**src/rtl/fp_to_int.sv**
```systemverilog
// Iterative float-to-signed-integer converter; alignment shifts one bit per clock.
// Define FP2INT_ROUND_NEAREST_EN for round-half-to-even instead of truncation toward zero.
module fp_to_int #(
    parameter int N    = 32,
    parameter int OUTW = 32
) (
    input  logic            clk,
    input  logic            rst_n,
    input  logic            in_valid,
    output logic            in_ready,
    input  logic [N-1:0]    in_data,
    output logic            out_valid,
    input  logic            out_ready,
    output logic [OUTW-1:0] out_data,
    output logic            out_invalid,
    output logic            out_overflow,
    output logic            out_inexact
);
    localparam int EXPW  = N / 4;
    localparam int FRACW = N - EXPW - 1;
    localparam int BIAS  = 2 ** (EXPW - 1) - 1;
    localparam int MAGW  = ((OUTW > FRACW + 1) ? OUTW : FRACW + 1) + 1;
    localparam int CW    = $clog2(MAGW + 2) + 1;
    localparam logic [MAGW-1:0] MAXMAG = {{(MAGW-OUTW+1){1'b0}}, {(OUTW-1){1'b1}}};
    localparam logic [MAGW-1:0] MINMAG = MAXMAG + MAGW'(1);

    typedef enum logic [1:0] {IDLE, SHIFT, FINISH, DONE} state_t;

    state_t          r_state, w_nextState;
    logic [MAGW-1:0] r_mag, w_initMag, w_rmag;
    logic [CW-1:0]   r_cnt, w_k;
    logic            r_sign, r_left, r_guard, r_sticky, r_inv, r_ovf, r_inx;
    logic            w_left, w_inv, w_ovf, w_inx, w_round, w_carryOvf;
    logic            w_sign;
    logic [EXPW-1:0] w_exp;
    logic [FRACW-1:0] w_frac;
    logic [FRACW:0]  w_mant;
    logic [OUTW-1:0] w_res;
    int              w_e;

    assign w_sign    = in_data[N-1];
    assign w_exp     = in_data[N-2 -: EXPW];
    assign w_frac    = in_data[FRACW-1:0];
    assign w_mant    = {1'b1, w_frac};
    assign in_ready  = (r_state == IDLE);
    assign out_valid = (r_state == DONE);

    // Saturated magnitudes rely on the FINISH negation: MINMAG negates to MIN.
    always_comb begin
        w_e       = int'(w_exp) - BIAS;
        w_initMag = '0;
        w_k       = '0;
        w_left    = 1'b0;
        w_inv     = 1'b0;
        w_ovf     = 1'b0;
        w_inx     = 1'b0;
        if (w_exp == '1) begin
            if (w_frac != '0) begin
                w_inv = 1'b1;
            end else begin
                w_ovf     = 1'b1;
                w_initMag = w_sign ? MINMAG : MAXMAG;
            end
        end else if (w_exp == '0) begin
            w_inx = (w_frac != '0);
        end else if (w_e < 0) begin
`ifdef FP2INT_ROUND_NEAREST_EN
            if (w_e == -1) begin
                w_initMag = MAGW'(w_mant);
                w_k       = CW'(FRACW + 1);
            end else begin
                w_inx = 1'b1;
            end
`else
            w_inx = 1'b1;
`endif
        end else if (w_e > OUTW - 1 || (w_e == OUTW - 1 && !(w_sign && w_frac == '0))) begin
            w_ovf     = 1'b1;
            w_initMag = w_sign ? MINMAG : MAXMAG;
        end else if (w_e == OUTW - 1) begin
            w_initMag = MINMAG;
        end else if (w_e >= FRACW) begin
            w_initMag = MAGW'(w_mant);
            w_k       = CW'(w_e - FRACW);
            w_left    = 1'b1;
        end else begin
            w_initMag = MAGW'(w_mant);
            w_k       = CW'(FRACW - w_e);
        end
    end

    always_comb begin
        w_nextState = r_state;
        case (r_state)
            IDLE:    if (in_valid) w_nextState = (w_k != '0) ? SHIFT : FINISH;
            SHIFT:   if (r_cnt == CW'(1)) w_nextState = FINISH;
            FINISH:  w_nextState = DONE;
            DONE:    if (out_ready) w_nextState = IDLE;
            default: w_nextState = IDLE;
        endcase
    end

    always_comb begin
        w_round = 1'b0;
`ifdef FP2INT_ROUND_NEAREST_EN
        w_round = r_guard & (r_sticky | r_mag[0]);
`endif
        w_rmag     = r_mag + MAGW'(w_round);
        w_carryOvf = w_round & (w_rmag > MAXMAG);
        if (w_carryOvf)
            w_res = r_sign ? OUTW'(MINMAG) : OUTW'(MAXMAG);
        else
            w_res = r_sign ? OUTW'(~w_rmag + MAGW'(1)) : OUTW'(w_rmag);
    end

    always_ff @(posedge clk or negedge rst_n) begin
        if (!rst_n) begin
            r_state      <= IDLE;
            r_mag        <= '0;
            r_cnt        <= '0;
            r_sign       <= 1'b0;
            r_left       <= 1'b0;
            r_guard      <= 1'b0;
            r_sticky     <= 1'b0;
            r_inv        <= 1'b0;
            r_ovf        <= 1'b0;
            r_inx        <= 1'b0;
            out_data     <= '0;
            out_invalid  <= 1'b0;
            out_overflow <= 1'b0;
            out_inexact  <= 1'b0;
        end else begin
            r_state <= w_nextState;
            case (r_state)
                IDLE: begin
                    if (in_valid) begin
                        r_sign   <= w_sign;
                        r_mag    <= w_initMag;
                        r_cnt    <= w_k;
                        r_left   <= w_left;
                        r_guard  <= 1'b0;
                        r_sticky <= 1'b0;
                        r_inv    <= w_inv;
                        r_ovf    <= w_ovf;
                        r_inx    <= w_inx;
                    end
                end
                SHIFT: begin
                    r_cnt <= r_cnt - CW'(1);
                    if (r_left) begin
                        r_mag <= r_mag << 1;
                    end else begin
                        r_mag    <= r_mag >> 1;
                        r_guard  <= r_mag[0];
                        r_sticky <= r_sticky | r_guard;
                    end
                end
                FINISH: begin
                    out_data     <= w_res;
                    out_invalid  <= r_inv;
                    out_overflow <= r_ovf | w_carryOvf;
                    out_inexact  <= r_inx | r_guard | r_sticky;
                end
                default: ;
            endcase
        end
    end
endmodule

```
**config.mk**
```make
export PLATFORM = ihp-sg13g2
export DESIGN_NAME = fp_to_int
export DESIGN_NICKNAME = d
export VERILOG_FILES = /design/src/rtl/fp_to_int.sv
export SDC_FILE = /design/constraint.sdc
export NUM_CORES = 1
export LEC_CHECK = 0
export ABC_AREA = 1
export BUFFER_PORTS_ARGS = -buffer_cell sg13g2_buf_2
export CELL_PAD_IN_SITES_DETAIL_PLACEMENT = 0
export CELL_PAD_IN_SITES_GLOBAL_PLACEMENT = 1
export CORE_UTILIZATION = 45
export DETAILED_ROUTE_END_ITERATION = 16
export GPL_ROUTABILITY_DRIVEN = 0
export PLACE_DENSITY_LB_ADDON = 0.1
export SLEW_MARGIN = 15
export SYNTH_ARGS = -nofsm -noshare
export SYNTH_HDL_FRONTEND = slang
export SYNTH_SLANG_ARGS = --single-unit
```
**constraint.sdc**
```tcl
create_clock -name clk -period 4.8 [get_ports clk]
set_input_delay 0.24 -clock clk [delete_from_list [all_inputs] [get_ports clk]]
set_output_delay 0.24 -clock clk [all_outputs]
set_load 0.01 [all_outputs]
```
**ihp-sg13g2_excerpts/config.mk**
```make
# From ihp-sg13g2/config.mk (excerpt)
# A value set with ?= is a default, which the design's own settings replace.
export DONT_USE_CELLS += \
sg13g2_lgcp_1 \
sg13g2_sighold \
sg13g2_slgcp_1 \
sg13g2_dfrbp_2
export IO_PLACER_V ?= Metal2
export IO_PLACER_H ?= Metal3
export CORE_MARGIN ?= 17.5
export PLACE_DENSITY ?= 0.65
export MIN_ROUTING_LAYER    ?= Metal2
export MAX_ROUTING_LAYER    ?= Metal5
```
**ihp-sg13g2_excerpts/tech.lef**
```lef
# From ihp-sg13g2/lef/sg13g2_tech.lef (excerpt)
LAYER Metal1
  TYPE ROUTING ;
  DIRECTION HORIZONTAL ;
  PITCH 0.42 ;
  WIDTH 0.16 ;
END Metal1
LAYER Metal2
  TYPE ROUTING ;
  DIRECTION VERTICAL ;
  PITCH 0.48 ;
  WIDTH 0.20 ;
END Metal2
LAYER Metal3
  TYPE ROUTING ;
  DIRECTION HORIZONTAL ;
  PITCH 0.42 ;
  WIDTH 0.20 ;
END Metal3
LAYER Metal4
  TYPE ROUTING ;
  DIRECTION VERTICAL ;
  PITCH 0.48 ;
  WIDTH 0.20 ;
END Metal4
LAYER Metal5
  TYPE ROUTING ;
  DIRECTION HORIZONTAL ;
  PITCH 0.42 ;
  WIDTH 0.20 ;
END Metal5
# From ihp-sg13g2/lef/sg13g2_stdcell.lef (excerpt)
SITE CoreSite
  CLASS CORE ;
  SIZE 0.48 BY 3.78 ;
END CoreSite
```
**ihp-sg13g2_excerpts/setRC.tcl**
```tcl
# From ihp-sg13g2/setRC.tcl (excerpt)
# kohm/um and pF/um, for estimates until the routed wires are extracted.
set_layer_rc -layer Metal2 -resistance 2.53519E-03 -capacitance 1.69121E-04
set_layer_rc -layer Metal3 -resistance 1.54329E-03 -capacitance 1.82832E-04
set_layer_rc -layer Metal4 -resistance 6.31424E-04 -capacitance 1.66454E-04
set_layer_rc -layer Metal5 -resistance 6.84051E-04 -capacitance 8.57431E-05
set_wire_rc -signal -resistance 2.07259E-03 -capacitance 1.73072E-04
set_wire_rc -clock -resistance 2.48603E-03 -capacitance 1.44812E-04
```
**ihp-sg13g2_excerpts/cells.lib**
```liberty
/* Excerpt of the cell library that the flow read, with its values unchanged. It holds, for a
   selection of cell families, the type with the most total area after synthesis of the first run.
   It also covers part of the worst setup path after synthesis of the first run. Delay tables are
   given for some arcs of that path. Other cells, attributes and tables are omitted. */
/* ihp-sg13g2/lib/sg13g2_stdcell_typ_1p20V_25C.lib */
library (sg13g2_stdcell_typ_1p20V_25C) {
  delay_model : table_lookup;
  capacitive_load_unit (1,pf);
  leakage_power_unit : "1pW";
  time_unit : "1ns";
  voltage_unit : "1V";
  nom_temperature : 25;
  nom_voltage : 1.2;
  operating_conditions (sg13g2_stdcell_typ_1p20V_25C) {
    process : 1;
    temperature : 25;
    voltage : 1.2;
  }
  lu_table_template (TIMING_DELAY_7x7ds1) {
    variable_1 : input_net_transition;
    variable_2 : total_output_net_capacitance;
  }
  cell (sg13g2_dfrbpq_1) {
    area : 48.9888;
    cell_leakage_power : 510.516;
    pin (Q) {
      direction : "output";
      function : "IQ";
      timing () {
        related_pin : "CLK";
        timing_sense : non_unate;
        timing_type : rising_edge;
        cell_fall (TIMING_DELAY_7x7ds1) {
          index_1 ("0.0186, 0.0966, 0.174, 0.3294, 0.6408, 1.263, 2.5074");
          index_2 ("0.001, 0.0234, 0.039, 0.0648, 0.108, 0.18, 0.3");
          values ( \
            "0.154285, 0.209118, 0.243731, 0.300859, 0.396453, 0.555453, 0.820278", \
            "0.191894, 0.246853, 0.281603, 0.338701, 0.434144, 0.593605, 0.857955", \
            "0.217177, 0.272107, 0.306819, 0.363899, 0.459339, 0.618299, 0.883161", \
            "0.253708, 0.308658, 0.343414, 0.400468, 0.495945, 0.654813, 0.919667", \
            "0.304544, 0.359502, 0.394272, 0.451322, 0.546755, 0.705678, 0.97054", \
            "0.373717, 0.428682, 0.463415, 0.520528, 0.615938, 0.774976, 1.03977", \
            "0.460282, 0.51517, 0.549932, 0.607023, 0.702482, 0.861511, 1.12629" \
          );
        }
      }
    }
    pin (CLK) {
      direction : "input";
      capacitance : 0.00276968;
    }
    pin (D) {
      direction : "input";
      capacitance : 0.00141962;
    }
    pin (RESET_B) {
      direction : "input";
      capacitance : 0.00508666;
    }
    ff (IQ,IQN) {
      clear : "RESET_B'";
      clocked_on : "CLK";
      next_state : "D";
    }
  }
  cell (sg13g2_nand2_1) {
    area : 7.2576;
    cell_leakage_power : 81.2456;
    pin (Y) {
      direction : "output";
      function : "!(A*B)";
    }
    pin (A) {
      direction : "input";
      capacitance : 0.00288593;
    }
    pin (B) {
      direction : "input";
      capacitance : 0.00297812;
    }
  }
  cell (sg13g2_nand4_1) {
    area : 10.8864;
    pin (Y) {
      direction : "output";
      function : "!(A*B*C*D)";
      timing () {
        related_pin : "A";
        timing_sense : negative_unate;
        timing_type : combinational;
        cell_fall (TIMING_DELAY_7x7ds1) {
          index_1 ("0.0186, 0.0966, 0.174, 0.3294, 0.6408, 1.263, 2.5074");
          index_2 ("0.001, 0.0234, 0.039, 0.0648, 0.108, 0.18, 0.3");
          values ( \
            "0.0571422, 0.23621, 0.358715, 0.560983, 0.899797, 1.46363, 2.40448", \
            "0.0832838, 0.269501, 0.392465, 0.595222, 0.934148, 1.49842, 2.43911", \
            "0.101703, 0.302745, 0.426483, 0.629321, 0.968394, 1.53301, 2.47339", \
            "0.128065, 0.362824, 0.492718, 0.69756, 1.03638, 1.60097, 2.54196", \
            "0.166688, 0.458366, 0.607765, 0.829731, 1.17673, 1.74079, 2.68016", \
            "0.222943, 0.598115, 0.783269, 1.04512, 1.43144, 2.02012, 2.9652", \
            "0.306275, 0.798252, 1.03454, 1.36326, 1.83016, 2.50546, 3.51282" \
          );
        }
      }
    }
    pin (A) {
      direction : "input";
      capacitance : 0.00287103;
    }
    pin (B) {
      direction : "input";
      capacitance : 0.00301034;
    }
    pin (C) {
      direction : "input";
      capacitance : 0.00302907;
    }
    pin (D) {
      direction : "input";
      capacitance : 0.00299934;
    }
  }
  cell (sg13g2_nor2_1) {
    area : 7.2576;
    cell_leakage_power : 82.9235;
    pin (Y) {
      direction : "output";
      function : "!(A+B)";
    }
    pin (A) {
      direction : "input";
      capacitance : 0.00304068;
    }
    pin (B) {
      direction : "input";
      capacitance : 0.00291906;
    }
  }
  cell (sg13g2_nor2_2) {
    area : 10.8864;
    pin (Y) {
      direction : "output";
      function : "!(A+B)";
      timing () {
        related_pin : "A";
        timing_sense : negative_unate;
        timing_type : combinational;
        cell_rise (TIMING_DELAY_7x7ds1) {
          index_1 ("0.0186, 0.0966, 0.174, 0.3294, 0.6408, 1.263, 2.5074");
          index_2 ("0.001, 0.0234, 0.039, 0.0648, 0.108, 0.18, 0.3");
          values ( \
            "0.0393946, 0.106203, 0.15156, 0.226241, 0.351065, 0.55913, 0.905332", \
            "0.0627281, 0.136898, 0.183051, 0.258155, 0.383367, 0.591488, 0.938075", \
            "0.0745904, 0.16073, 0.209575, 0.286174, 0.411712, 0.620061, 0.966714", \
            "0.0886413, 0.198483, 0.254663, 0.338018, 0.468399, 0.678387, 1.02547", \
            "0.103554, 0.253653, 0.325128, 0.424193, 0.570256, 0.792368, 1.14477", \
            "0.12346, 0.326083, 0.422011, 0.551189, 0.728166, 0.984079, 1.36435", \
            "0.151259, 0.4223, 0.551574, 0.725507, 0.961217, 1.27751, 1.72753" \
          );
        }
      }
    }
    pin (A) {
      direction : "input";
      capacitance : 0.00580332;
    }
    pin (B) {
      direction : "input";
      capacitance : 0.00560432;
    }
  }
  cell (sg13g2_o21ai_1) {
    area : 9.072;
    cell_leakage_power : 126.64;
    pin (Y) {
      direction : "output";
      function : "!((A1+A2)*B1)";
    }
    pin (A1) {
      direction : "input";
      capacitance : 0.00337155;
    }
    pin (A2) {
      direction : "input";
      capacitance : 0.0033406;
    }
    pin (B1) {
      direction : "input";
      capacitance : 0.00320963;
    }
  }
}
```
# Cells and area after synthesis of the first run, for the excerpt's cell types
# synth_cells_by_type
cell_type,n,total_area_um2
dfrbpq_1,84,4115.1
o21ai_1,98,889.1
nand2_1,78,566.1
nor2_1,72,522.5
nand4_1,12,130.6
nor2_2,2,21.8
types not in the excerpt (21),287,2604.1
all cells,633,8849.3

# Cell delays on the worst setup path before layout of the first run
# OpenSTA, ideal clock, no wires.
# synth_launch
kind,register to register
launch_clk_at_ns,0.0000
# synth_path_arcs
cell_type,pins,edge_in_out,input_transition_ns,load_cap_pF,cell_delay_ns
dfrbpq_1,CLK -> Q,rise -> fall,0.0000,0.0205,0.1930
nor2_2,A -> Y,fall -> rise,0.0704,0.0088,0.0799
nand4_1,A -> Y,rise -> fall,0.0595,0.0114,0.1557
nor3_2,C -> Y,fall -> rise,0.1625,0.0088,0.1205
nand4_1,A -> Y,rise -> fall,0.1113,0.0111,0.1719
nor3_2,C -> Y,fall -> rise,0.1647,0.0118,0.1358
nand4_1,A -> Y,rise -> fall,0.1285,0.0114,0.1802
nor3_2,C -> Y,fall -> rise,0.1702,0.0206,0.1812
nand3_1,A -> Y,rise -> fall,0.1792,0.0057,0.1215
nand2_1,A -> Y,fall -> rise,0.0967,0.0029,0.0511
nand2_1,A -> Y,rise -> fall,0.0387,0.0028,0.0441
nand3_1,A -> Y,fall -> rise,0.0334,0.0029,0.0359
nand2_1,A -> Y,rise -> fall,0.0358,0.0014,0.0371
# synth_path_end
arrival_ns,1.5079
required_time_ns,4.6806
slack_ns,3.1726

==> results of run 1 <==
## layout by cell type (no fill, tap or decap), types with 3 or more instances in the layout
master	netlist	routed
nor4_1	8	8
nor3_1	5	5
inv_2	5	5
buf_1	29	57
nor2_1	72	72
nand2b_1	5	5
nand3_1	29	29
nand2_1	78	78
nor3_2	3	3
buf_2	2	72
buf_16	0	16
nand4_1	12	12
a22oi_1	36	36
xnor2_1	25	25
a21oi_1	56	56
o21ai_1	98	98
inv_1	69	81
dfrbpq_1	84	84
## tightest hold or removal path, cell delays in order
cell,delay (ns)
buf_2,0.07
nand4_1,0.06
a22oi_1,0.05
## through the flow
| stage | total power, mW | cells | setup WS (ns) | util | area [µm²] |
|---|---|---|---|---|---|
| CTS | 3.42 | 754 | 2.76 | 0.547 | 10400 |
| global route | 3.61 | 754 | 2.44 | 0.547 | 10400 |
| floorplan | 2.30 | 633 | 3.17 | - | 8850 |
| global placement | 2.65 | 725 | 2.74 | 0.504 | 9580 |
| finish | 3.39 | 754 | 2.74 | 0.547 | 10400 |
| detailed placement | 2.67 | 725 | 2.70 | 0.504 | 9580 |
## flip-flops by register name (all words and copies together), names as in the netlist
register / cells
r_sign: 1
out_invalid: 1
r_guard: 1
r_left: 1
out_inexact: 1
r_sticky: 1
r_inx: 1
r_cnt: 7
out_data: 32
out_overflow: 1
r_inv: 1
r_state: 2
r_mag: 33
r_ovf: 1
## how the worst max path moves through the flow
stage	slack [ns]	cells after the start	to
after global placement	2.74	17	r_mag[1]
after detailed placement	2.70	17	r_mag[1]
after global routing	2.44	12	out_data[28]
after floorplan	3.17	12	out_data[28]
after CTS	2.76	12	out_data[28]
final	2.74	12	out_data[28]
## layer usage
metal   wire, µm  global-route usage
Metal4       687             0.00339
Metal5        26                   0
Metal2      9810               0.211
Metal3      7790               0.127
## power by group
group	internal [mW]	switching (mW)
sequential	1.41	0.140
clock	0.506	0.235
combinational	0.424	0.677
total	2.34	1.05
## cells by family (layout without fill, tap and decap cells)
family                    after synthesis  count (layout)  synth area share
muxes                                   1               1           0.00205
buffers and inverters                 111             232            0.0843
xor gates and xnor gates               25              25            0.0410
AOI/OAI and AO/OA                     192             192             0.205
DFF                                    84              84             0.465
and+or+nand+nor                       220             220             0.203
## final cells by class
cell class	instances	share of cell area
Clock buffer	17	0.0721
Clock inverter	12	0.00628
Inverter	74	0.0396
Multi-Input combinational cell	438	0.384
Sequential cell	84	0.396
Timing Repair Buffer	129	0.103
==> impl_metrics.tcl, run 1 <==
set metrics [dict create \
    status "finished, violations left" \
    violations "fanout limit" \
    worstHoldPathType "in -> reg" \
    dpl.hpwl_mm 14.6 \
    synth_most_common_cell "o21ai_1" \
    initial_core_util 0.466 \
    grt_setup_unrepaired "false" \
    cp_data_arrival_time_ns 2.24 \
    skew_ns 0.00546 \
    syn-num-nets 669 \
    slowest_delay_ns 0.28 \
    register_area_um2 4120 \
    critPathKind "reg -> reg" \
    r2r_slack_ns 2.74 \
    wl_mm 18.3 \
    timing.final.max_slew_violations 0 \
    layout-drive-gt1-share 0.131 \
    io_pins 73 \
    reg2reg_depth 12 \
    n_tap_cell 0 \
    synth_cell_types 27 \
    r2r_start "r_mag[1]" \
    vias 4570 \
    cts_tree "done" \
    design.core.area_um2 19000 \
    max_slew_margin 0.848 \
    cts-resized-gates 0 \
    synthesis.area_um2 8850 \
    ys_seq_area_frac 0.465 \
    fin_crit_sh 0.429 \
    drv_fanout 1 \
    final_hold_viol_count 0 \
    start_kind "flop" \
    hold_slack_ns 0.157 \
    cts_setup_buffers 0 \
    hold_end "r_mag[31]" \
    die_area_um2 30700 \
    diodes 0 \
    hold_start "in_data[31]" \
    drc_errors 0 \
    max-cap-violations 0 \
    worstSetupStartpoint "r_mag[1]" \
    synth_top_area_share 0.465 \
    synth_area_leaders "dfrbpq_1, o21ai_1, nand2_1" \
    avgSynthCellArea_um2 14.0 \
    first_iter_violations 278 \
    viasPerCell 6.06 \
    antenna_found_initial 0 \
    tightest_slew_ns 0.380 \
    path_delay_family "simple AND/OR/NAND/NOR gates" \
    postRouteAntennaNets 0 \
    cts_buffers 17 \
    clkTransAtPathRegs_ns 0.03 \
    syn_inst 633 \
    grt_pass1_wl_mm 29.6 \
    path_cells "nor2_2, nand4_1, nor3_2, nand4_1, nor3_2, nand4_1, nor3_2, nand3_1, nand2_1, nand2_1, nand3_1, nand2_1" \
    power_density_nw_per_um2 326 \
    clk_path_buf_depth 2 \
    grt-ovfl-total 0 \
    nets 780 \
    multi_input_area_um2 3990 \
    grt_use_total 0.0828 \
    h-tree-depth 4 \
    synth_seq_cells 84 \
    synth_common_cells "o21ai_1, dfrbpq_1, nand2_1" \
    synth_ff_type "dfrbpq_1" \
    reg2reg_to "out_data[28]" \
    area_growth_pct 17.5 \
    leakagePower_nw 586 \
    yosys_warnings 1 \
    cts_sinks 84 \
    period_minus_slack_ns 2.06 \
    max_freq_mhz 485 \
    grt_max_degree 17 \
    cp_max_fo 7 \
    io_buffers 72 \
    finalSetupTns_ns 0 \
    nFillCells 1139 \
    ir_drop_mv 7.77 \
    firstDrtPassIters 4 \
    cts_root_buffer "buf_8" \
    chipWidth_um 175 \
    avgRoutedWirePerCell_um 24.3 \
    grt_pass1_vias 4715 \
    path_buf_inv 0 \
    critPathRequiredTime_ns 4.98 \
    postCtsHoldBufs 0 \
    die_h_um 175 \
    endpoint_kind "flop" \
    setup_violations 0 \
    yosysTopAreaCell "dfrbpq_1" \
    clk_latency_ns 0.29 \
    whs_path_depth 3 \
    rows 36 \
    critPathSlowestCell "nand4_1" \
]
No activity file was read; power rests on OpenSTA's default activity.
==> run 2: changes to the inputs <==
Settings changed: CORE_UTILIZATION 45 to 41.
Clock period 4.8 ns to 1.85 ns, I/O delays scaled along.
==> impl_metrics.tcl, run 2 (synthesis results as in run 1) <==
set metrics [dict create \
    max_freq_mhz 551 \
    endpoint_kind "flop" \
    violations "fanout limit" \
    nets 824 \
    design.core.area_um2 21000 \
    vias 4732 \
    timing.final.max_slew_violations 0 \
    critPathKind "reg -> reg" \
    drv_fanout 1 \
    drc_errors 0 \
    combPwrFrac 0.333 \
    h-tree-depth 4 \
    antenna_found_initial 0 \
    firstDrtPassIters 4 \
    chipWidth_um 182 \
    tightest_slew_ns 0.387 \
    die_h_um 182 \
    n_tap_cell 0 \
    max_slew_margin 0.846 \
    power_density_nw_per_um2 829 \
    fin_ws_ns 0.0360 \
    max-cap-violations 0 \
    period_minus_slack_ns 1.81 \
    finalPower_mw 8.92 \
    status "finished, violations left" \
    grt_setup_unrepaired "true" \
    leakagePower_nw 689 \
    initial_core_util 0.421 \
    postRouteAntennaNets 0 \
    nFillCells 1308 \
    cts_buffers 17 \
    setup_violations 0 \
    wl_mm 19.3 \
    viasPerCell 5.93 \
    top_regs "r_mag x33, out_data x32, r_cnt x7" \
    stdcell_count 798 \
    switching_share 0.309 \
    first_iter_violations 268 \
    top_register "r_mag" \
    layout-drive-gt1-share 0.138 \
    largest_register_ffs 33 \
    ir_drop_mv 8.91 \
    clk_latency_ns 0.30 \
    dpl.hpwl_mm 15.3 \
    start_kind "flop" \
    die_area_um2 33100 \
    diodes 0 \
    clkPwrFrac 0.216 \
    fin_util 0.512 \
    cp_data_arrival_time_ns 1.99 \
    io_pins 73 \
    grt_pass1_wl_mm 30.7 \
    area_growth_pct 21.6 \
    finalSetupTns_ns 0 \
    layout_commonest_cell "o21ai_1" \
    dp_slack_ns 0.0196 \
    cp_max_fo 2 \
    final_hold_viol_count 0 \
    io_buffers 72 \
    critPathRequiredTime_ns 2.03 \
    cts_root_buffer "buf_8" \
    cts_sinks 84 \
    dp_cells 756 \
    worstHoldPathType "in -> async" \
    grt_max_degree 17 \
    layout_common_cells "o21ai_1, buf_1, dfrbpq_1" \
    p_sw_mw 2.76 \
    seq_power_share 0.450 \
    avgRoutedWirePerCell_um 24.2 \
    skew_ns 0.00733 \
    grt_use_total 0.0803 \
    clkTransAtPathRegs_ns 0.03 \
    rows 38 \
    grt_pass1_vias 4865 \
    grt-ovfl-total 0 \
    clk_path_buf_depth 2 \
    fin_crit_sh 0.981 \
    internal-power_mw 6.16 \
    cts_tree "done" \
]
run 2: changes by cell type in the layout (fill, tap and decap cells not counted), sizes merged:
cell and delta:
buf +43, dlygate4sd3 +1
run 2: timing repair:
action,CTS,global route
endpoints found under the setup margin,0,11
setup buffers,0,12
endpoints found under the hold margin,1,0
hold buffers,1,0
gates resized for setup,0,3
run 2: critical path, stage by stage (launching register included):
cell and delay, ns:
dfrbpq_2 0.18, nor2_2 0.07, nand4_1 0.10, buf_2 0.11, nor3_2 0.08, buf_1 0.09, buf_1 0.08, buf_1 0.06
buf_1 0.06, buf_1 0.07, buf_1 0.07, buf_1 0.07, buf_1 0.07, buf_1 0.06, buf_1 0.06, buf_1 0.07
nand2_1 0.09, o21ai_1 0.12, xnor2_1 0.11, a21oi_1 0.07
run 2: area by class of cell:
type                       count  area, µm²  share of cell area
multi-input combinational    438       3990               0.371
clock buffer                  17        749              0.0696
inverter                      74        412              0.0383
sequential                    84       4120               0.383
clock inverter                12       65.3             0.00607
timing repair buffer         173       1430               0.133
run 2: final timing paths:
| kind | slack (ns) | end | from | cells past startpoint |
|---|---|---|---|---|
| hold / removal | 0.01 | out_overflow | rst_n | 1 |
| setup reg to reg | 0.04 | out_data[9] | r_mag[1] | 19 |
| min in group clk | 0.02 | r_cnt[0] | in_data[23] | 3 |
| setup / recovery | 0.04 | out_data[9] | r_mag[1] | 19 |
| hold reg to reg | 0.29 | out_data[30] | out_data[30] | 2 |
| max in group asynchronous | 1.26 | r_mag[9] | rst_n | 3 |
run 2: power by group through the flow:
stage | registers, mW | clock network [mW] | logic, mW
after floorplan | 4.02 | 0 | 1.95
after global placement | 4.02 | 0 | 2.95
after detailed placement | 4.03 | 0 | 2.99
after CTS | 4.02 | 1.96 | 3.01
after global routing | 4.10 | 2.03 | 3.39
final | 4.02 | 1.93 | 2.97
run 2: layer usage:
| layer | vias up | GRT usage | wire [µm] |
|---|---|---|---|
| Metal5 | - | 0 | 21 |
| Metal4 | 2 | 0.00136 | 454 |
| Metal3 | 96 | 0.130 | 8530 |
| Metal2 | 2107 | 0.198 | 10300 |
| Metal1 | 2527 | - | - |
run 2: stage by stage:
stage	area (µm²)	hold WS, ns
global route	10800	0.00749
floorplan	8850	0.190
finish	10800	0.0133
global placement	9840	0.284
CTS	10700	0.0100
detailed placement	9840	0.286
==> run 3: changes to the inputs <==
Settings changed: ABC_AREA 1 to 0, CORE_UTILIZATION 41 to 42.
==> impl_metrics.tcl, run 3 <==
set metrics [dict create \
    design.core.area_um2 22200 \
    yosys_warnings 1 \
    path_cells "nor3_2, nand3_1, nor4_2, a21o_1, nand3_1" \
    tightest_slew_ns 0.528 \
    die_h_um 186 \
    chipWidth_um 186 \
    grt-ovfl-total 0 \
    diodes 0 \
    fin_util 0.511 \
    path_delay_family "simple AND/OR/NAND/NOR gates" \
    cp_max_fo 8 \
    grt_pass1_wl_mm 35.0 \
    grt_use_total 0.0890 \
    critPathRequiredTime_ns 2.03 \
    cts_tree "done" \
    synth_xor_area_frac 0.0242 \
    synth_mux_area_frac 0.0246 \
    io_pins 73 \
    n_tap_cell 0 \
    max_freq_mhz 632 \
    cts_root_buffer "buf_8" \
    finalSetupTns_ns 0 \
    critPathKind "reg -> reg" \
    clk_path_buf_depth 2 \
    nets 825 \
    syn-num-nets 700 \
    synth_top_area_share 0.428 \
    cts_setup_buffers 0 \
    clkTransAtPathRegs_ns 0.03 \
    synth_cell_types 30 \
    layout_common_cells "buf_1, dfrbpq_1, o21ai_1" \
    violations "fanout limit" \
    path_buf_inv 0 \
    cts-resized-gates 0 \
    first_iter_violations 319 \
    drc_errors 0 \
    synth_most_common_cell "dfrbpq_1" \
    top_register "r_mag" \
    final_hold_viol_count 0 \
    synth_area_leaders "dfrbpq_1, o21ai_1, nand3_1" \
    grt_max_degree 17 \
    synth_comb_area_leader "simple AND/OR/NAND/NOR gates" \
    avgRoutedWirePerCell_um 28.1 \
    cts_buffers 17 \
    endpoint_kind "flop" \
    antenna_found_initial 0 \
    h-tree-depth 4 \
    yosysTopAreaCell "dfrbpq_1" \
    r2r_start "r_mag[1]" \
    reg2reg_depth 5 \
    synth-compound-area-share 0.181 \
    worstSetupStartpoint "r_mag[1]" \
    hold_start "in_data[31]" \
    synth_common_cells "dfrbpq_1, o21ai_1, nand3_1" \
    setup_violations 0 \
    postRouteAntennaNets 0 \
    area_growth_pct 18.2 \
    power_density_nw_per_um2 817 \
    layout-drive-gt1-share 0.130 \
    initial_core_util 0.432 \
    timing.final.max_slew_violations 0 \
    postCtsHoldBufs 0 \
    skew_ns 0.0106 \
    r2r_slack_ns 0.27 \
    metal3_length_mm 10.5 \
    synth_simple_gate_area_frac 0.268 \
    crit_cells 5 \
    avgSynthCellArea_um2 14.5 \
    grt_pass1_vias 5370 \
    max-cap-violations 0 \
    ys_seq_area_frac 0.428 \
    fin_crit_sh 0.856 \
    ir_drop_mv 14.4 \
    cts_sinks 84 \
    critPathSlowestCell "nor4_2" \
    worstHoldPathType "in -> reg" \
    synth_ff_type "dfrbpq_1" \
    drv_fanout 1 \
    leakagePower_nw 736 \
    period_minus_slack_ns 1.58 \
    firstDrtPassIters 5 \
    top_regs "r_mag x33, out_data x32, r_cnt x7" \
    layout_commonest_cell "buf_1" \
    vias 5261 \
    max_slew_margin 0.789 \
    wl_metal2_mm 11.1 \
    syn_inst 664 \
    slowest_delay_ns 0.41 \
    wl_mm 22.5 \
    wl_metal4_um 908 \
    cp_data_arrival_time_ns 1.76 \
    rows 39 \
    status "finished, violations left" \
    die_area_um2 34700 \
    clk_latency_ns 0.30 \
    io_buffers 72 \
    crit_top_cell "nand3_1" \
    synthesis.area_um2 9610 \
    whs_path_depth 3 \
    finalPower_mw 9.28 \
    largest_register_ffs 33 \
    viasPerCell 6.58 \
    start_kind "flop" \
    grt_setup_unrepaired "false" \
    dpl.hpwl_mm 17.9 \
    synth_seq_cells 84 \
]
## run 3: cell count changes in the layout (fill, tap and decap cells not counted), moves of 13 or more
cell | before | now
nor2_1 | 72 | 29
inv_1 | 81 | 46
nand3_1 | 29 | 57
nand2b_1 | 5 | 31
nand2_1 | 78 | 55
nor3_1 | 5 | 26
a21oi_1 | 56 | 39
xnor2_1 | 25 | 9
o21ai_1 | 98 | 83
or4_1 | 0 | 13
## run 3: layout make-up
cell class | count | area [µm²]
Clock buffer | 17 | 749
Clock inverter | 12 | 65.3
Fill cell | 1331 | 10900
Inverter | 34 | 185
Multi-Input combinational cell | 480 | 4780
Sequential cell | 84 | 4120
Timing Repair Buffer | 172 | 1460
## run 3: metal layers
| layer | vias to the layer above | global-route usage | part of all wire |
|---|---|---|---|
| Metal1 | 2701 | - | - |
| Metal2 | 2424 | 0.214 | 0.49 |
| Metal3 | 136 | 0.147 | 0.47 |
| Metal4 | 0 | 0.00232 | 0.040 |
| Metal5 | - | 0 | 0 |
## run 3: logic make-up (layout without fill, tap and decap cells)
logic type	after synthesis	after routing
AND/OR/NAND/NOR	275	275
AO/OA/AOI/OAI	176	176
buffers and inverters	100	235
flip-flops	84	84
XOR/XNOR	16	16
multiplexers	13	13
## run 3: path summary, 6_finish.rpt
kind,endpoint
worst max register to register,out_data[30]
max in group asynchronous,r_mag[11]
worst min-delay path,r_mag[31]
worst min register to register,out_data[4]
worst max-delay path,out_data[30]
min in group asynchronous,r_mag[32]
## run 3: per-stage QoR
step                std cells  cell area (µm²)  worst slack, ns  hold slack (ns)
finish                    799            11400            0.266           0.0265
global route              799            11400            0.165          0.00867
CTS                       799            11400            0.271           0.0111
detailed placement        770            10500            0.286            0.279
global placement          769            10500            0.320            0.272
floorplan                 664             9610            0.630            0.190
## run 3: power by group
part / total (mW) / internal (mW) / switching, mW
sequential: 4.14 / 3.66 / 0.482
clock: 1.93 / 1.31 / 0.612
combinational: 3.22 / 1.31 / 1.90
total: 9.28 / 6.29 / 3.00
## run 3: tightest hold or removal path, stage by stage
cell     delay (ns)
buf_2          0.09
nand4_1        0.06
a22oi_1        0.05
